**src/rtl/alu_wide_seq.sv**
```systemverilog
// alu_wide_seq: sequences 16-bit wide operations over an external 8-bit ALU.
// Each legal request runs two ALU steps, one per byte. The carry is chained
// from step 1 to step 2. Right shifts work from the high byte down; every
// other operation works from the low byte up.
module alu_wide_seq (
  input  logic        clk,
  input  logic        rst_n,
  input  logic        req_valid,
  output logic        req_ready,
  input  logic [3:0]  req_op,
  input  logic [15:0] req_a,
  input  logic [15:0] req_b,
  input  logic        req_c,
  output logic [4:0]  alu_inst,
  output logic [15:0] alu_op0,
  output logic [15:0] alu_op1,
  output logic        alu_c_in,
  input  logic [15:0] alu_result,
  input  logic        alu_c,
  output logic        rsp_valid,
  input  logic        rsp_ready,
  output logic [15:0] rsp_result,
  output logic        rsp_c,
  output logic        rsp_z,
  output logic        rsp_n,
  output logic        rsp_err
);

  localparam logic [1:0] S_IDLE  = 2'd0;
  localparam logic [1:0] S_STEP1 = 2'd1;
  localparam logic [1:0] S_STEP2 = 2'd2;
  localparam logic [1:0] S_DONE  = 2'd3;

  localparam logic [3:0] OP_ADDW = 4'd0,  OP_ADCW = 4'd1,  OP_SUBW = 4'd2;
  localparam logic [3:0] OP_SBCW = 4'd3,  OP_ANDW = 4'd4,  OP_ORW  = 4'd5;
  localparam logic [3:0] OP_XORW = 4'd6,  OP_SRLW = 4'd7,  OP_SLLW = 4'd8;
  localparam logic [3:0] OP_RRCW = 4'd9,  OP_RLCW = 4'd10, OP_INCW = 4'd11;
  localparam logic [3:0] OP_DECW = 4'd12;

  localparam logic [4:0] ALU_ADD = 5'd0, ALU_ADC = 5'd1, ALU_SUB = 5'd2;
  localparam logic [4:0] ALU_SBC = 5'd3, ALU_AND = 5'd4, ALU_OR  = 5'd5;
  localparam logic [4:0] ALU_XOR = 5'd6, ALU_SRL = 5'd7, ALU_SLL = 5'd8;
  localparam logic [4:0] ALU_RRC = 5'd9, ALU_RLC = 5'd10, ALU_PASS0 = 5'd15;

  logic [1:0]  state_q, state_d;
  logic [3:0]  op_q, op_d;
  logic [15:0] a_q, a_d;
  logic [15:0] b_q, b_d;
  logic        cin_q, cin_d;
  logic        chain_c_q, chain_c_d;
  logic [15:0] res_q, res_d;
  logic        c_q, c_d;
  logic        z_q, z_d;
  logic        n_q, n_d;
  logic        err_q, err_d;

  logic        is_step2, shift_r, is_shift, is_logic, use_req_c, sel_hi;
  logic [7:0]  a_byte, b_byte;
  logic [4:0]  step_inst;
  logic        step_cin;
  logic [15:0] merged_res;

  // Decode which byte, ALU instruction and carry-in the current step uses
  always_comb begin
    is_step2  = (state_q == S_STEP2);
    shift_r   = (op_q == OP_SRLW) || (op_q == OP_RRCW);
    is_shift  = shift_r || (op_q == OP_SLLW) || (op_q == OP_RLCW);
    is_logic  = (op_q == OP_ANDW) || (op_q == OP_ORW) || (op_q == OP_XORW);
    use_req_c = (op_q == OP_ADCW) || (op_q == OP_SBCW) ||
                (op_q == OP_RLCW) || (op_q == OP_RRCW);
    sel_hi    = is_step2 ^ shift_r;
    a_byte    = sel_hi ? a_q[15:8] : a_q[7:0];
    b_byte    = sel_hi ? b_q[15:8] : b_q[7:0];
    step_cin  = is_logic ? 1'b0 : (is_step2 ? chain_c_q : (use_req_c & cin_q));
    step_inst = ALU_PASS0;
    case (op_q)
      OP_ADDW, OP_INCW: step_inst = is_step2 ? ALU_ADC : ALU_ADD;
      OP_ADCW:          step_inst = ALU_ADC;
      OP_SUBW, OP_DECW: step_inst = is_step2 ? ALU_SBC : ALU_SUB;
      OP_SBCW:          step_inst = ALU_SBC;
      OP_ANDW:          step_inst = ALU_AND;
      OP_ORW:           step_inst = ALU_OR;
      OP_XORW:          step_inst = ALU_XOR;
      OP_SLLW:          step_inst = is_step2 ? ALU_RLC : ALU_SLL;
      OP_RLCW:          step_inst = ALU_RLC;
      OP_SRLW:          step_inst = is_step2 ? ALU_RRC : ALU_SRL;
      OP_RRCW:          step_inst = ALU_RRC;
      default:          step_inst = ALU_PASS0;
    endcase
    merged_res = sel_hi ? {alu_result[7:0], res_q[7:0]}
                        : {res_q[15:8], alu_result[7:0]};
  end

  // Drive the ALU only during the two step states; park it otherwise
  always_comb begin
    alu_inst = ALU_PASS0;
    alu_op0  = 16'h0000;
    alu_op1  = 16'h0000;
    alu_c_in = 1'b0;
    if ((state_q == S_STEP1) || (state_q == S_STEP2)) begin
      alu_inst = step_inst;
      alu_op0  = {8'h00, a_byte};
      alu_op1  = is_shift ? 16'h0000 : {8'h00, b_byte};
      alu_c_in = step_cin;
    end
  end

  // Next-state, operand latch, byte capture and flag computation
  always_comb begin
    state_d   = state_q;
    op_d      = op_q;
    a_d       = a_q;
    b_d       = b_q;
    cin_d     = cin_q;
    chain_c_d = chain_c_q;
    res_d     = res_q;
    c_d       = c_q;
    z_d       = z_q;
    n_d       = n_q;
    err_d     = err_q;
    case (state_q)
      S_IDLE: begin
        if (req_valid) begin
          op_d  = req_op;
          a_d   = req_a;
          // INCW/DECW are ADDW/SUBW with an implicit operand of one
          b_d   = ((req_op == OP_INCW) || (req_op == OP_DECW)) ? 16'h0001 : req_b;
          cin_d = req_c;
          if (req_op > OP_DECW) begin
            state_d = S_DONE;
            res_d   = 16'h0000;
            c_d     = 1'b0;
            z_d     = 1'b0;
            n_d     = 1'b0;
            err_d   = 1'b1;
          end else begin
            state_d = S_STEP1;
            err_d   = 1'b0;
          end
        end
      end
      S_STEP1: begin
        res_d     = merged_res;
        chain_c_d = alu_c;
        state_d   = S_STEP2;
      end
      S_STEP2: begin
        res_d   = merged_res;
        c_d     = is_logic ? 1'b0 : alu_c;
        z_d     = (merged_res == 16'h0000);
        n_d     = merged_res[15];
        state_d = S_DONE;
      end
      default: begin
        if (rsp_ready) state_d = S_IDLE;
      end
    endcase
  end

  // State registers; reset discards any operation in flight
  always_ff @(posedge clk or negedge rst_n) begin
    if (!rst_n) begin
      state_q   <= S_IDLE;
      op_q      <= 4'd0;
      a_q       <= 16'h0000;
      b_q       <= 16'h0000;
      cin_q     <= 1'b0;
      chain_c_q <= 1'b0;
      res_q     <= 16'h0000;
      c_q       <= 1'b0;
      z_q       <= 1'b0;
      n_q       <= 1'b0;
      err_q     <= 1'b0;
    end else begin
      state_q   <= state_d;
      op_q      <= op_d;
      a_q       <= a_d;
      b_q       <= b_d;
      cin_q     <= cin_d;
      chain_c_q <= chain_c_d;
      res_q     <= res_d;
      c_q       <= c_d;
      z_q       <= z_d;
      n_q       <= n_d;
      err_q     <= err_d;
    end
  end

  // Handshake and response outputs
  always_comb begin
    req_ready  = (state_q == S_IDLE);
    rsp_valid  = (state_q == S_DONE);
    rsp_result = res_q;
    rsp_c      = c_q;
    rsp_z      = z_q;
    rsp_n      = n_q;
    rsp_err    = err_q;
  end

endmodule
```
**config.mk**
```make
export PLATFORM = asap7
export DESIGN_NAME = alu_wide_seq
export DESIGN_NICKNAME = d
export VERILOG_FILES = /design/src/rtl/alu_wide_seq.sv
export SDC_FILE = /design/constraint.sdc
export NUM_CORES = 1
export LEC_CHECK = 0
export ABC_AREA = 1
export ABC_CLOCK_PERIOD_IN_PS = 390
export BUFFER_PORTS_ARGS = -buffer_cell BUFx2_ASAP7_75t_R
export CORE_UTILIZATION = 54
export CORNER = BC
export CTS_CLUSTER_DIAMETER = 15
export DETAILED_ROUTE_END_ITERATION = 12
export PLACE_DENSITY = 0.83
export SYNTH_ARGS = -nofsm -noshare
export SYNTH_HDL_FRONTEND = slang
export SYNTH_SLANG_ARGS = --single-unit
```
**constraint.sdc**
```tcl
# times in ps, capacitances in fF
create_clock -name clk -period 390 [get_ports clk]
set_input_delay 117 -clock clk [delete_from_list [all_inputs] [get_ports clk]]
set_output_delay 117 -clock clk [all_outputs]
set_load 1 [all_outputs]
```
Word-level counts from Yosys, hierarchy flattened
Index checks and enable logic that the tools add are counted.
Widths: inputs -> output; s select.

storage, ports and cells
  bits of input ports = 58
  register bits after elaboration = 60
  word-level logic and storage cells = 86

operators by class
  mux-type cells = 30
  equality and inequality tests = 19
  reductions and logical operators = 23
  order comparisons = 1
  bitwise logic cells = 2

operators with widths
  cell                count
  $mux 16             4
  $pmux 4 s11         1
  $mux 8              5
  $pmux 16 s2         1
  $eq 4x4->1 const B  7
  $eq 4x3->1 const B  4
  $logic_not 16->1    1
  $logic_or 1x1->1    10
  $mux 1              9
  $eq 4x2->1 const B  2
  $mux 2              4
  $pmux 1 s2          3
  $pmux 2 s3          1
  $reduce_and 3->1    2
  $reduce_or 2->1     3
  $mux 5              1
  $eq 2x2->1 const B  2
  $eq 4x1->1 const B  1
  $gt 4x4->1 const B  1
  $logic_not 4->1     1
  $mux 4              1
  $reduce_and 2->1    2
  $reduce_bool 2->1   2
  $reduce_bool 4->1   1
  6 further kinds     6

Longest topological paths before layout
Gate-level depths: netlist of run 1.

  depth in word-level cells = 8
  depth in mapped cells = 12
  mapped depth without buffers = 10

Worst setup path after synthesis of run 1
OpenSTA, ideal clock, no wires.

  kind = reg-to-output
  start = register state_q[0]
  end = output alu_op1[5]
  cell stages (with the launch flop) = 9
  setup slack = 61.3 ps
  arrival = 211.7 ps
  cell sequence = DFFASRHQNx1 -> INVx3 -> NOR2x2 -> INVx4 -> OAI21x1 -> NAND2x2 -> BUFx2 -> OA21x2 -> OA21x2

on the way
  longest elaborated chain between the ends = 5
  elaborated cells between the ends (all ways) = 7
  classes of those cells = eq/ne (2); mux (3); bitwise (1); reduce/logical (1)

RTL lines
  item                    line     text
  start, declared         45       logic [1:0] state_q, state_d;
  start signal, assigned  175      state_q <= state_d;
  $eq 2x2->1              65, 100
  $xor 1x1->1             71       sel_hi = is_step2 ^ shift_r;
  $mux 8                  73       b_byte = sel_hi ? b_q[15:8] : b_q[7:0];
  $mux 8                  103      alu_op1 = is_shift ? 16'h0000 : {8'h00, b_byte};
  $mux 8 *                100      if ((state_q == S_STEP1) || (state_q == S_STEP2)) begin
  end, declared           16       output logic [15:0] alu_op1,

Mark *: on every way between the ends. The rest lies on a longest branch, timed or not.

Final worst setup path of run 1
  start = register state_q[1]
  end = output alu_inst[1]

on the way
  longest elaborated chain between the ends = 4
  elaborated cells between the ends (all ways) = 7
  classes of those cells = eq/ne (2); mux (4); reduce/logical (1)

RTL lines
  item                              line     text
  $eq 2x2->1                        65, 100
  $mux 4 or $mux 2 (tied branches)  86, 84
  $pmux 4 s11                       76       case (op_q)
  $mux 5 *                          100
  end, declared                     14       output logic [4:0] alu_inst,

Marks and branches as above.

==> results.txt, run 1 <==
----------------------------------------------------
[Place]
  Final weighted congestion in routability-driven placement ... 0.528
  Estimated wirelength of the detail-placed design ... 837 µm
  Placed insts ... 616
  IO Port Bufs ... 92

[GRT]
  Via count of the first global-routing pass ... 3,876
  Maximum number of pins on one net before global-route repair ... 61
  Overall overflow remaining after global route ... 0
  GRT Total Usage ... 9.74%
  Wire length of the first global-routing pass ... 1850 µm

[Routing]
  DR vias ... 4,136
  Number of DRC violations after detailed routing ... 0
  First DRT Iteration DRCs ... 112
  Post-route antenna net violation count ... 0
  TritonRoute pass-1 iters ... 3
  Vias per inst ... 6.37
  Wirelength, routed ... 1150 µm
  Average wire length per cell after detail routing ... 1.77 µm

[STA]
  Max Clk Rate ... 2620 MHz
  Final count of pins violating max slew ... 0
  Clock tree skew after final layout ... 4.23 ps
  Setup total negative slack ... 0 ps
  Count of final setup violators ... 0
  Fin. Hold Viols ... 0
  Unrepaired setup endpoints after global routing ... false
  Max-slew headroom ... 24.3%
  Share of the clock period used by the worst path ... 97.9%
  Worst Tran Pin Value ... 242 ps
  Min cycle time layout ... 382 ps

[Floorplanning]
  Die width ... 12.0 µm
  Initial cell density of the core ... 55.8%
  Placement row count ... 36
  Vertical die dimension ... 12.0 µm
  Overall die area ... 144 µm²
  Core area ... 96.6 µm²
  Number of placed I/O pins ... 118

[Layout]
  Fin nets ... 630
  Fraction of the core area covered by cells at the end of the flow ... 69.1%
  Non-filler cells, final ... 649
  Diodes inserted ... 0
  Layout cell share with drive strength beyond 1 ... 30.2%
  Area added between synthesis and finish ... 23.8%

[Clock tree]
  Source-to-sink clock delay at the later pin of the worst-skew pair ... 46 ps
  Clock tree from TritonCTS ... built
  Clock net sink count ... 60
  Root buffer cell ... BUFx2_ASAP7_75t_R
  Maximum level of the CTS H-tree ... 3
  Max Root-Sink Buffers ... 2
  Hold Buf Count CTS ... 0
  Clock input transition at the sequential cells of the worst setup and hold paths ... 25 ps
  TritonCTS buffer count ... 9

[Logic synthesis]
  Flip-flop and latch count after synthesis ... 60
  Syn Std Cell Area ... 53.9 µm²
  Synthesized instance count ... 409
  Warnings, synthesis ... 1
  Cell types with the largest area share after synthesis ... DFFASRHQNx1_ASAP7_75t_R, AO21x1_ASAP7_75t_R, NOR2x1_ASAP7_75t_R, AOI21x1_ASAP7_75t_R, INVx1_ASAP7_75t_R
  Area fraction of the dominant cell type after synthesis ... 42.2%
  Cell accounting for the most synthesized area ... DFFASRHQNx1_ASAP7_75t_R
  Share of synthesized area occupied by flip-flops and latches ... 42.2%
  Mapped Avg Cell Area ... 0.132 µm²
  Distinct cell type count after synthesis ... 33

[Min path]
  Min-Delay Path Class ... register to register

[Power and ir drop]
  Reported leakage power ... 30.2 nW
  Power Dens Cells ... 26,000 mW/mm²
  Overall power consumption ... 1.74 mW
  Worst ir drop on vdd ... 7130 µV

[Critical path]
  Arrival time worst endpoint ... 265 ps
  Capturing element type of the critical path ... primary output
  Biggest fanout along the worst timing path ... 17
  Worst Path Class, Setup ... register to primary output
  Data required, critical path ... 273 ps
  Kind of launch point of the worst setup path ... register

[Outcome]
  Result of the run ... completed

[Flow run]
  Max-Cap Viols ... 0

----------------------------------------------------
## worst max-delay path, stage by stage, from the launching register on
cell                     delay, ps
DFFASRHQNx1_ASAP7_75t_R         56
INVx1_ASAP7_75t_R               14
NOR2x1_ASAP7_75t_R              21
NOR2x2_ASAP7_75t_R              12
BUFx3_ASAP7_75t_R               29
AO21x1_ASAP7_75t_R              25
AO21x1_ASAP7_75t_R              20
OR4x1_ASAP7_75t_R               25
BUFx2_ASAP7_75t_R               15
## cells in the final DEF, fill, tap and decap left out, types with 5 or more instances in the layout
master,netlist,routed
AND2x2_ASAP7_75t_R,5,5
AND3x1_ASAP7_75t_R,18,18
AO21x1_ASAP7_75t_R,56,56
AO22x1_ASAP7_75t_R,9,9
AOI21x1_ASAP7_75t_R,30,30
BUFx2_ASAP7_75t_R,28,102
BUFx3_ASAP7_75t_R,4,19
DFFASRHQNx1_ASAP7_75t_R,60,60
INVx1_ASAP7_75t_R,57,57
INVx3_ASAP7_75t_R,3,5
NAND2x1_ASAP7_75t_R,20,20
NOR2x1_ASAP7_75t_R,49,49
NOR2x2_ASAP7_75t_R,5,5
OA21x2_ASAP7_75t_R,19,19
OAI21x1_ASAP7_75t_R,7,7
OAI22x1_ASAP7_75t_R,8,8
TIEHIx1_ASAP7_75t_R,1,60
TIELOx1_ASAP7_75t_R,1,17
## worst paths after layout
kind,slack [ps],depth (start not counted),to,startpoint
worst max-delay path,8,8,alu_inst[1],state_q[1]
worst min-delay path,44,1,rsp_result[3],rsp_result[3]
worst max register to register,141,13,rsp_z,op_q[0]
worst min register to register,44,1,rsp_result[3],rsp_result[3]
max in group asynchronous,234,1,state_q[1],rst_n
min in group asynchronous,96,1,rsp_result[8],rst_n
## flip-flops by register name, summed over array words and instances (netlist names)
signal      count
rsp_z           1
state_q         2
rsp_c           1
rsp_n           1
rsp_result     16
rsp_err         1
op_q            4
chain_c_q       1
b_q            16
a_q            16
cin_q           1
## logic make-up (layout without fill, tap and decap cells)
kind of cell           Yosys count  after routing  share of synthesized area, %
buffers and inverters          103            196                          11.5
AND/OR/NAND/NOR                109            109                          19.5
flip-flops                      60             60                          42.2
AO/OA/AOI/OAI                  135            135                          26.6
other                            2             77                         0.162
## routing by layer
layer	share of wire [%]	wire length [µm]	up-vias	track usage [%]
M1	-	-	1565	-
M2	36	417	2177	23.3
M3	47	539	324	17.8
M4	11	129	70	2.80
M5	5.4	62	0	4.21
M6	0	0	0	0
M7	0	0	-	0
## report_power, final
part	internal, mW	leakage, nW	switching [mW]
Combinational	0.508	22.2	0.605
Clock	0.0888	1.25	0.0893
Sequential	0.375	6.77	0.0703
## synth_stat cells
master / instances
NAND3x2_ASAP7_75t_R: 1
AND3x1_ASAP7_75t_R: 18
DFFASRHQNx1_ASAP7_75t_R: 60
INVx1_ASAP7_75t_R: 57
INVx4_ASAP7_75t_R: 1
NOR3x1_ASAP7_75t_R: 1
AND4x1_ASAP7_75t_R: 1
AND3x2_ASAP7_75t_R: 1
OA21x2_ASAP7_75t_R: 19
INVx2_ASAP7_75t_R: 4
NOR2x1_ASAP7_75t_R: 49
OAI22x1_ASAP7_75t_R: 8
TIELOx1_ASAP7_75t_R: 1
AOI21x1_ASAP7_75t_R: 30
AO22x1_ASAP7_75t_R: 9
NAND2x2_ASAP7_75t_R: 3
OR4x1_ASAP7_75t_R: 1
AND2x2_ASAP7_75t_R: 5
BUFx4f_ASAP7_75t_R: 3
TIEHIx1_ASAP7_75t_R: 1
BUFx2_ASAP7_75t_R: 28
AO21x1_ASAP7_75t_R: 56
BUFx6f_ASAP7_75t_R: 3
NAND2x1_ASAP7_75t_R: 20
AO32x1_ASAP7_75t_R: 2
NAND3x1_ASAP7_75t_R: 3
AOI211x1_ASAP7_75t_R: 1
BUFx3_ASAP7_75t_R: 4
AO221x1_ASAP7_75t_R: 3
OAI21x1_ASAP7_75t_R: 7
NOR2x2_ASAP7_75t_R: 5
INVx3_ASAP7_75t_R: 3
OR2x2_ASAP7_75t_R: 1
## stage by stage
step	hold slack (ps)	worst slack (ps)	area (µm²)
after floorplan	41.6	61.3	57.2
after global placement	42.8	39.6	63.4
after detailed placement	43.0	36.4	63.4
after CTS	43.1	0.302	65.9
after global routing	44.0	0.688	66.8
final	43.5	8.14	66.8
## cell type report
| type | count | area (µm²) |
|---|---|---|
| Sequential cell | 60 | 22.7 |
| Tie cell | 77 | 3.37 |
| Fill cell | 543 | 29.8 |
| Inverter | 65 | 3.05 |
| Timing Repair Buffer | 115 | 8.95 |
| Multi-Input combinational cell | 244 | 24.9 |
| Clock inverter | 2 | 0.175 |
| Clock buffer | 14 | 1.49 |
| Tap cell | 72 | 2.10 |
## timing repair
| action | CTS | global route |
|---|---|---|
| pin swaps | 0 | 1 |
| gates resized for setup | 1 | 0 |
| endpoints found under the hold margin | 0 | 0 |
| setup buffers | 9 | 8 |
| endpoints found under the setup margin | 19 | 9 |
No activity file was read; power rests on OpenSTA's default activity.
==> run 2, diff against run 1 <==
--- a/config.mk
+++ b/config.mk
@@ -8,6 +8,7 @@
 export ABC_AREA = 1
 export ABC_CLOCK_PERIOD_IN_PS = 390
 export BUFFER_PORTS_ARGS = -buffer_cell BUFx2_ASAP7_75t_R
+export CORE_ASPECT_RATIO = 1.4
 export CORE_UTILIZATION = 54
 export CORNER = BC
 export CTS_CLUSTER_DIAMETER = 15
==> run 2 against run 1 <==
Against the previous run:
- non-clock buffer count is 1 lower
- combinational power hardly changed
- fmax is 0.40% higher
- clock skew is 1.7 ps lower
- critical path type unchanged
==> results.txt, run 2 (synthesis gave the netlist of run 1 again) <==
----------------------------------------------------
[Critical path]
  Launch point of the worst path ... state_q[0]
  Kind of launch point of the worst setup path ... register
  Slowest cell delay on critical path ... 50 ps (-6 ps)
  Worst Path Class, Setup ... register to primary output
  Capturing element type of the critical path ... primary output
  Cell type of the slowest stage on the worst timing path ... DFFASRHQNx1_ASAP7_75t_R
  CP most frequent cell ... OA21x2_ASAP7_75t_R
  Arrival time worst endpoint ... 263 ps (-2 ps)
  Data required, critical path ... 273 ps (about the same)
  CP cell instances ... BUFx3 > NOR2x1 > NOR2x2 > INVx2 > OA21x2 > AND3x2 > OA21x2 > OA21x2 > BUFx2
  R2r setup slk ... 132 ps (-9 ps)
  Reg2reg end ... rsp_z
  Startpoint of the lowest-slack register-to-register path ... op_q[1]
  R2r worst-path depth ... 12 (-1)
  Biggest fanout along the worst timing path ... 10 (-7)

[Place]
  Placed insts ... 629 (+2.1%)
  Estimated wirelength of the detail-placed design ... 819 µm (-2.1%)
  Final weighted congestion in routability-driven placement ... 0.557 (+5.5%)
  Worst-case setup slack after placement ... 30.7 ps (-5.70 ps)
  IO Port Bufs ... 92 (unchanged)

[Clock tree]
  Maximum level of the CTS H-tree ... 3 (unchanged)
  Max Root-Sink Buffers ... 2 (unchanged)
  TritonCTS buffer count ... 9 (unchanged)
  Clock net sink count ... 60 (unchanged)
  Clock tree from TritonCTS ... built
  Source-to-sink clock delay at the later pin of the worst-skew pair ... 45 ps (about the same)
  Clock input transition at the sequential cells of the worst setup and hold paths ... 15 ps (-11 ps)
  Root buffer cell ... BUFx4_ASAP7_75t_R

[GRT]
  GRT Total Usage ... 9.47% (-0.27 points)
  Maximum number of pins on one net before global-route repair ... 61 (unchanged)
  Wire length of the first global-routing pass ... 1780 µm (-3.8%)
  Via count of the first global-routing pass ... 4,107 (+6.0%)
  Overall overflow remaining after global route ... 0 (unchanged)

[Min path]
  Min-Delay Path Class ... register to register
  Worst Hold Launch ... rsp_result[4]
  Worst hold path depth ... 1 (unchanged)
  Hold Path Sink ... rsp_result[4]

[Floorplanning]
  Die width ... 10.4 µm (-13%)
  Number of placed I/O pins ... 118 (unchanged)
  Vertical die dimension ... 13.8 µm (+15%)
  Overall die area ... 144 µm² (+0.40%)
  Core area ... 97.2 µm² (+0.62%)
  Initial cell density of the core ... 55.5% (-0.34 points)
  Placement row count ... 43 (+19%)

[Power and ir drop]
  Overall power consumption ... 1.75 mW (+0.55%)
  Power Dens Cells ... 26,000 mW/mm² (-0.19%)
  Reported leakage power ... 30.4 nW (+0.67%)
  Worst ir drop on vdd ... 7220 µV (+1.2%)

[STA]
  Max-slew headroom ... 38.6% (+14 points)
  Share of the clock period used by the worst path ... 97.5% (-0.39 points)
  Setup total negative slack ... 0 ps (unchanged)
  Final count of pins violating max slew ... 0 (unchanged)
  Clock tree skew after final layout ... 2.56 ps (-1.67 ps)
  Min cycle time layout ... 380 ps (-1.50 ps)
  Fin. Hold Viols ... 0 (unchanged)
  Max Clk Rate ... 2630 MHz (+0.40%)
  Worst Tran Pin Value ... 196 ps (-45.9 ps)
  Count of final setup violators ... 0 (unchanged)
  Unrepaired setup endpoints after global routing ... false
  Setup slack after layout ... 9.64 ps (+1.50 ps)

[Outcome]
  Result of the run ... completed

[Routing]
  TritonRoute pass-1 iters ... 4 (+1)
  Wirelength, routed ... 1110 µm (-3.7%)
  DR vias ... 4,059 (-1.9%)
  Average wire length per cell after detail routing ... 1.67 µm (-5.4%)
  Vias per inst ... 6.14 (-3.6%)
  First DRT Iteration DRCs ... 61 (-46%)
  Post-route antenna net violation count ... 0 (unchanged)
  Number of DRC violations after detailed routing ... 0 (unchanged)

[Layout]
  Non-filler cells, final ... 661 (+1.8%)
  Fin nets ... 629 (-0.16%)
  Fraction of the core area covered by cells at the end of the flow ... 69.2% (+0.085 points)
  Layout cell share with drive strength beyond 1 ... 29.9% (-0.24 points)
  Leading cell type in the layout, fill and taps excluded ... BUFx2_ASAP7_75t_R
  Highest-count cells in the layout ignoring fill and taps ... BUFx2_ASAP7_75t_R, DFFASRHQNx1_ASAP7_75t_R, TIEHIx1_ASAP7_75t_R
  Area added between synthesis and finish ... 24.7%
  Diodes inserted ... 0 (unchanged)

[Flow run]
  Max-Cap Viols ... 0 (unchanged)

----------------------------------------------------
==> run 2: report_power, final <==
part           total (mW)  internal [mW]  leakage (nW)  switching [mW]
registers           0.450          0.376          6.77          0.0732
logic                1.10          0.500          22.1           0.598
clock network       0.198          0.118          1.53          0.0797
==> run 2: what timing repair did <==
action                     in CTS  in global routing
cloned                          0                  0
setup endpoints to repair      17                 12
pin swaps                       1                  1
setup buffers                  11                  6
hold buffers                    0                  0
gates resized for setup         1                  1
==> run 2: worst max path at each step <==
stage	endpoint	slack, ps	cells after the start
finish	alu_op1[3]	10	9
global route	alu_op1[2]	2	9
CTS	alu_inst[1]	5	8
detailed placement	alu_op1[5]	31	8
global placement	alu_op1[5]	33	8
floorplan	alu_op1[5]	61	8
==> run 2: critical path: cells and delay by family (launching register included) <==
kind | cells | cell delay [ps]
AND/OR/NAND/NOR | 3 | 59
AO/OA/AOI/OAI | 3 | 54
buffers and inverters | 3 | 51
flip-flops | 1 | 50
==> run 2: final cells by class <==
cell class | instances | area [µm²]
tap | 86 | 2.51
multi-input combinational | 244 | 24.9
clock buffer | 15 | 1.88
timing repair buffer | 114 | 8.81
fill | 535 | 29.9
sequential | 60 | 22.7
inverter | 65 | 3.06
tie | 77 | 3.37
==> run 2: layer usage <==
| metal | wire length [µm] | vias up | GRT usage, % |
|---|---|---|---|
| M7 | 0 | - | 0 |
| M6 | 0 | 0 | 0 |
| M5 | 58 | 0 | 3.99 |
| M4 | 142 | 65 | 4.54 |
| M3 | 570 | 316 | 20.1 |
| M2 | 334 | 2117 | 17.7 |
| M1 | - | 1561 | - |
==> run 2: through the flow <==
step	instance area, µm²	hold WS, ps
after floorplan	57.2	41.6
after global placement	63.7	42.9
after detailed placement	63.7	43.6
after CTS	66.7	43.8
after global routing	67.3	45.4
final	67.3	43.5
==> run 3, diff against run 2 <==
--- a/config.mk
+++ b/config.mk
@@ -14,6 +14,7 @@
 export CTS_CLUSTER_DIAMETER = 15
 export DETAILED_ROUTE_END_ITERATION = 12
 export PLACE_DENSITY = 0.83
+export REMOVE_ABC_BUFFERS = 1
 export SYNTH_ARGS = -nofsm -noshare
 export SYNTH_HDL_FRONTEND = slang
 export SYNTH_SLANG_ARGS = --single-unit
==> run 3 against run 2 <==
Against the previous run:
- die area did not move
- critical path type unchanged
- cell count rose by 0.15%
- routed wire length is 2.4% higher
- power increased by 0.38%
- largest cell class unchanged
- sequential share of layout area about the same
- clock skew fell by 0.090 ps
- combinational power is essentially flat
- utilization rose by 0.075 points
- final area increased by 0.11%
- critical endpoint is now alu_op1[6]
- worst hold slack improved by 0.059 ps
- clock-buffer cell count down 1
==> results.txt, run 3 (synthesis gave the netlist of run 1 again) <==
----------------------------------------------------
[Clock tree]
  Root buffer cell ... BUFx4_ASAP7_75t_R
  Hold Buf Count CTS ... 0 (unchanged)
  TritonCTS buffer count ... 9 (unchanged)
  Source-to-sink clock delay at the later pin of the worst-skew pair ... 46 ps (about the same)
  Maximum level of the CTS H-tree ... 3 (unchanged)
  Max Root-Sink Buffers ... 2 (unchanged)
  Clock tree from TritonCTS ... built
  Clock net sink count ... 60 (unchanged)
  Clock input transition at the sequential cells of the worst setup and hold paths ... 15 ps (about the same)

[STA]
  Count of final setup violators ... 0 (unchanged)
  Worst Tran Pin Value ... 207 ps (+10.7 ps)
  Clock tree skew after final layout ... 2.47 ps (-0.0896 ps)
  Final count of pins violating max slew ... 0 (unchanged)
  Setup total negative slack ... 0 ps (unchanged)
  Unrepaired setup endpoints after global routing ... false
  Share of the clock period used by the worst path ... 98.1% (+0.61 points)
  Max Clk Rate ... 2610 MHz (-0.62%)
  Fin. Hold Viols ... 0 (unchanged)
  Max-slew headroom ... 35.3% (-3.3 points)
  Min cycle time layout ... 383 ps (+2.36 ps)

[Critical path]
  Arrival time worst endpoint ... 266 ps (+2 ps)
  R2r worst-path depth ... 7 (-5)
  Startpoint of the lowest-slack register-to-register path ... state_q[1]
  R2r setup slk ... 146 ps (+14 ps)
  Kind of launch point of the worst setup path ... register
  Biggest fanout along the worst timing path ... 10 (unchanged)
  Launch point of the worst path ... state_q[0]
  Worst Path Class, Setup ... register to primary output
  Reg2reg end ... rsp_result[10]
  Data required, critical path ... 273 ps (about the same)
  Capturing element type of the critical path ... primary output

[Layout]
  Highest-count cells in the layout ignoring fill and taps ... BUFx2_ASAP7_75t_R, DFFASRHQNx1_ASAP7_75t_R, TIEHIx1_ASAP7_75t_R
  Area added between synthesis and finish ... 24.8%
  Leading cell type in the layout, fill and taps excluded ... BUFx2_ASAP7_75t_R
  Layout cell share with drive strength beyond 1 ... 30.0% (+0.12 points)
  Fin nets ... 629 (unchanged)
  Diodes inserted ... 0 (unchanged)

[Power and ir drop]
  Switching Fraction ... 43.4% (+0.41 points)
  Worst ir drop on vdd ... 7220 µV (about the same)
  Reported leakage power ... 30.5 nW (+0.33%)
  Cell-internal power ... 0.991 mW (-0.35%)
  Gate power share ... 62.6% (-0.3 points)
  Overall power consumption ... 1.75 mW (+0.38%)
  Flop pwr share ... 25.7% (about the same)
  Part of the total power dissipated in the clock network ... 11.7% (+0.4 points)
  Power Dens Cells ... 26,000 mW/mm² (+0.27%)
  Switch Pwr ... 0.761 mW (+1.3%)

[Min path]
  Hold Path Sink ... rsp_result[4]
  Worst Hold Launch ... rsp_result[4]
  Worst hold path depth ... 1 (unchanged)
  Min-Delay Path Class ... register to register

[GRT]
  Via count of the first global-routing pass ... 4,051 (-1.4%)
  Maximum number of pins on one net before global-route repair ... 61 (unchanged)
  Wire length of the first global-routing pass ... 1860 µm (+4.3%)
  GRT Total Usage ... 9.81% (+0.34 points)
  Overall overflow remaining after global route ... 0 (unchanged)

[Floorplanning]
  Placement row count ... 43 (unchanged)
  Number of placed I/O pins ... 118 (unchanged)
  Die width ... 10.4 µm (unchanged)
  Initial cell density of the core ... 55.5% (unchanged)
  Vertical die dimension ... 13.8 µm (unchanged)
  Core area ... 97.2 µm² (unchanged)
  Overall die area ... 144 µm² (unchanged)

[Place]
  Final weighted congestion in routability-driven placement ... 0.540 (-3.0%)
  IO Port Bufs ... 92 (unchanged)
  Estimated wirelength of the detail-placed design ... 843 µm (+3.0%)

[Routing]
  Number of DRC violations after detailed routing ... 0 (unchanged)
  DR vias ... 4,167 (+2.7%)
  Average wire length per cell after detail routing ... 1.71 µm (+2.3%)
  TritonRoute pass-1 iters ... 4 (unchanged)
  First DRT Iteration DRCs ... 87 (+43%)
  Post-route antenna net violation count ... 0 (unchanged)
  Wirelength, routed ... 1130 µm (+2.4%)
  Vias per inst ... 6.29 (+2.5%)

[Flow run]
  Max-Cap Viols ... 0 (unchanged)

[Outcome]
  Result of the run ... completed

----------------------------------------------------
[run 3: cell types whose count changed in the layout (fill, tap and decap cells not counted), sizes merged]
cell,change
BUF,-1
INV,+2
[run 3: layer usage]
| metal | global-route usage [%] | part of all wire (%) | wire [µm] |
|---|---|---|---|
| M7 | 0 | 0 | 0 |
| M3 | 21.6 | 52 | 584 |
| M5 | 3.05 | 3.7 | 42 |
| M6 | 0 | 0 | 0 |
| M2 | 18.7 | 30 | 345 |
| M4 | 4.46 | 14 | 160 |
[run 3: power groups by stage]
stage	registers (mW)	logic, mW	clock network [mW]
2_1_floorplan	0.467	0.784	0
3_3_place_gp	0.475	1.00	0
3_5_place_dp	0.478	1.01	0
4_1_cts	0.452	1.07	0.205
5_1_grt	0.457	1.15	0.212
6_report	0.451	1.10	0.205
[run 3: repair_timing]
item / in CTS / in global routing
endpoints found under the setup margin: 18 / 11
pin swaps: 1 / 1
setup buffers: 9 / 6
gates resized for setup: 1 / 0
[run 3: worst max-delay path, cell delays in order, from the launching register on]
cell and delay [ps]:
DFFASRHQNx1_ASAP7_75t_R 50, BUFx3_ASAP7_75t_R 22, NOR2x1_ASAP7_75t_R 17, NOR2x2_ASAP7_75t_R 11, INVx2_ASAP7_75t_R 16, OA21x2_ASAP7_75t_R 19
AND3x2_ASAP7_75t_R 30, OA21x2_ASAP7_75t_R 19, OA21x2_ASAP7_75t_R 16, BUFx2_ASAP7_75t_R 13
[run 3: through the flow]
step	cells	util, %	instance area (µm²)	setup slack, ps	hold slack, ps
6_report	662	69.3	67.3	7.28	43.5
5_1_grt	662	69.3	67.3	0.332	45.3
3_3_place_gp	631	65.8	63.9	33.2	42.9
4_1_cts	656	68.7	66.8	2.34	44.0
3_5_place_dp	631	65.8	63.9	32.1	43.6
2_1_floorplan	446	-	54.0	0.479	41.6
[run 3: worst max-delay path by stage]
stage | slack [ps] | depth (start not counted) | endpoint
after floorplan | 0.5 | 4 | rsp_err
after global placement | 33 | 8 | alu_op1[7]
after detailed placement | 32 | 8 | alu_op1[7]
after CTS | 2 | 8 | alu_inst[1]
after global routing | 0.3 | 8 | alu_inst[1]
final | 7 | 9 | alu_op1[6]
[run 3: cell type report]
cell class / count / area, µm²
Sequential cell: 60 / 22.7
Timing Repair Buffer: 114 / 8.81
Tie cell: 77 / 3.37
Clock inverter: 2 / 0.160
Clock buffer: 14 / 1.81
Multi-Input combinational cell: 244 / 24.9
Inverter: 65 / 3.05
Tap cell: 86 / 2.51
Fill cell: 553 / 29.8
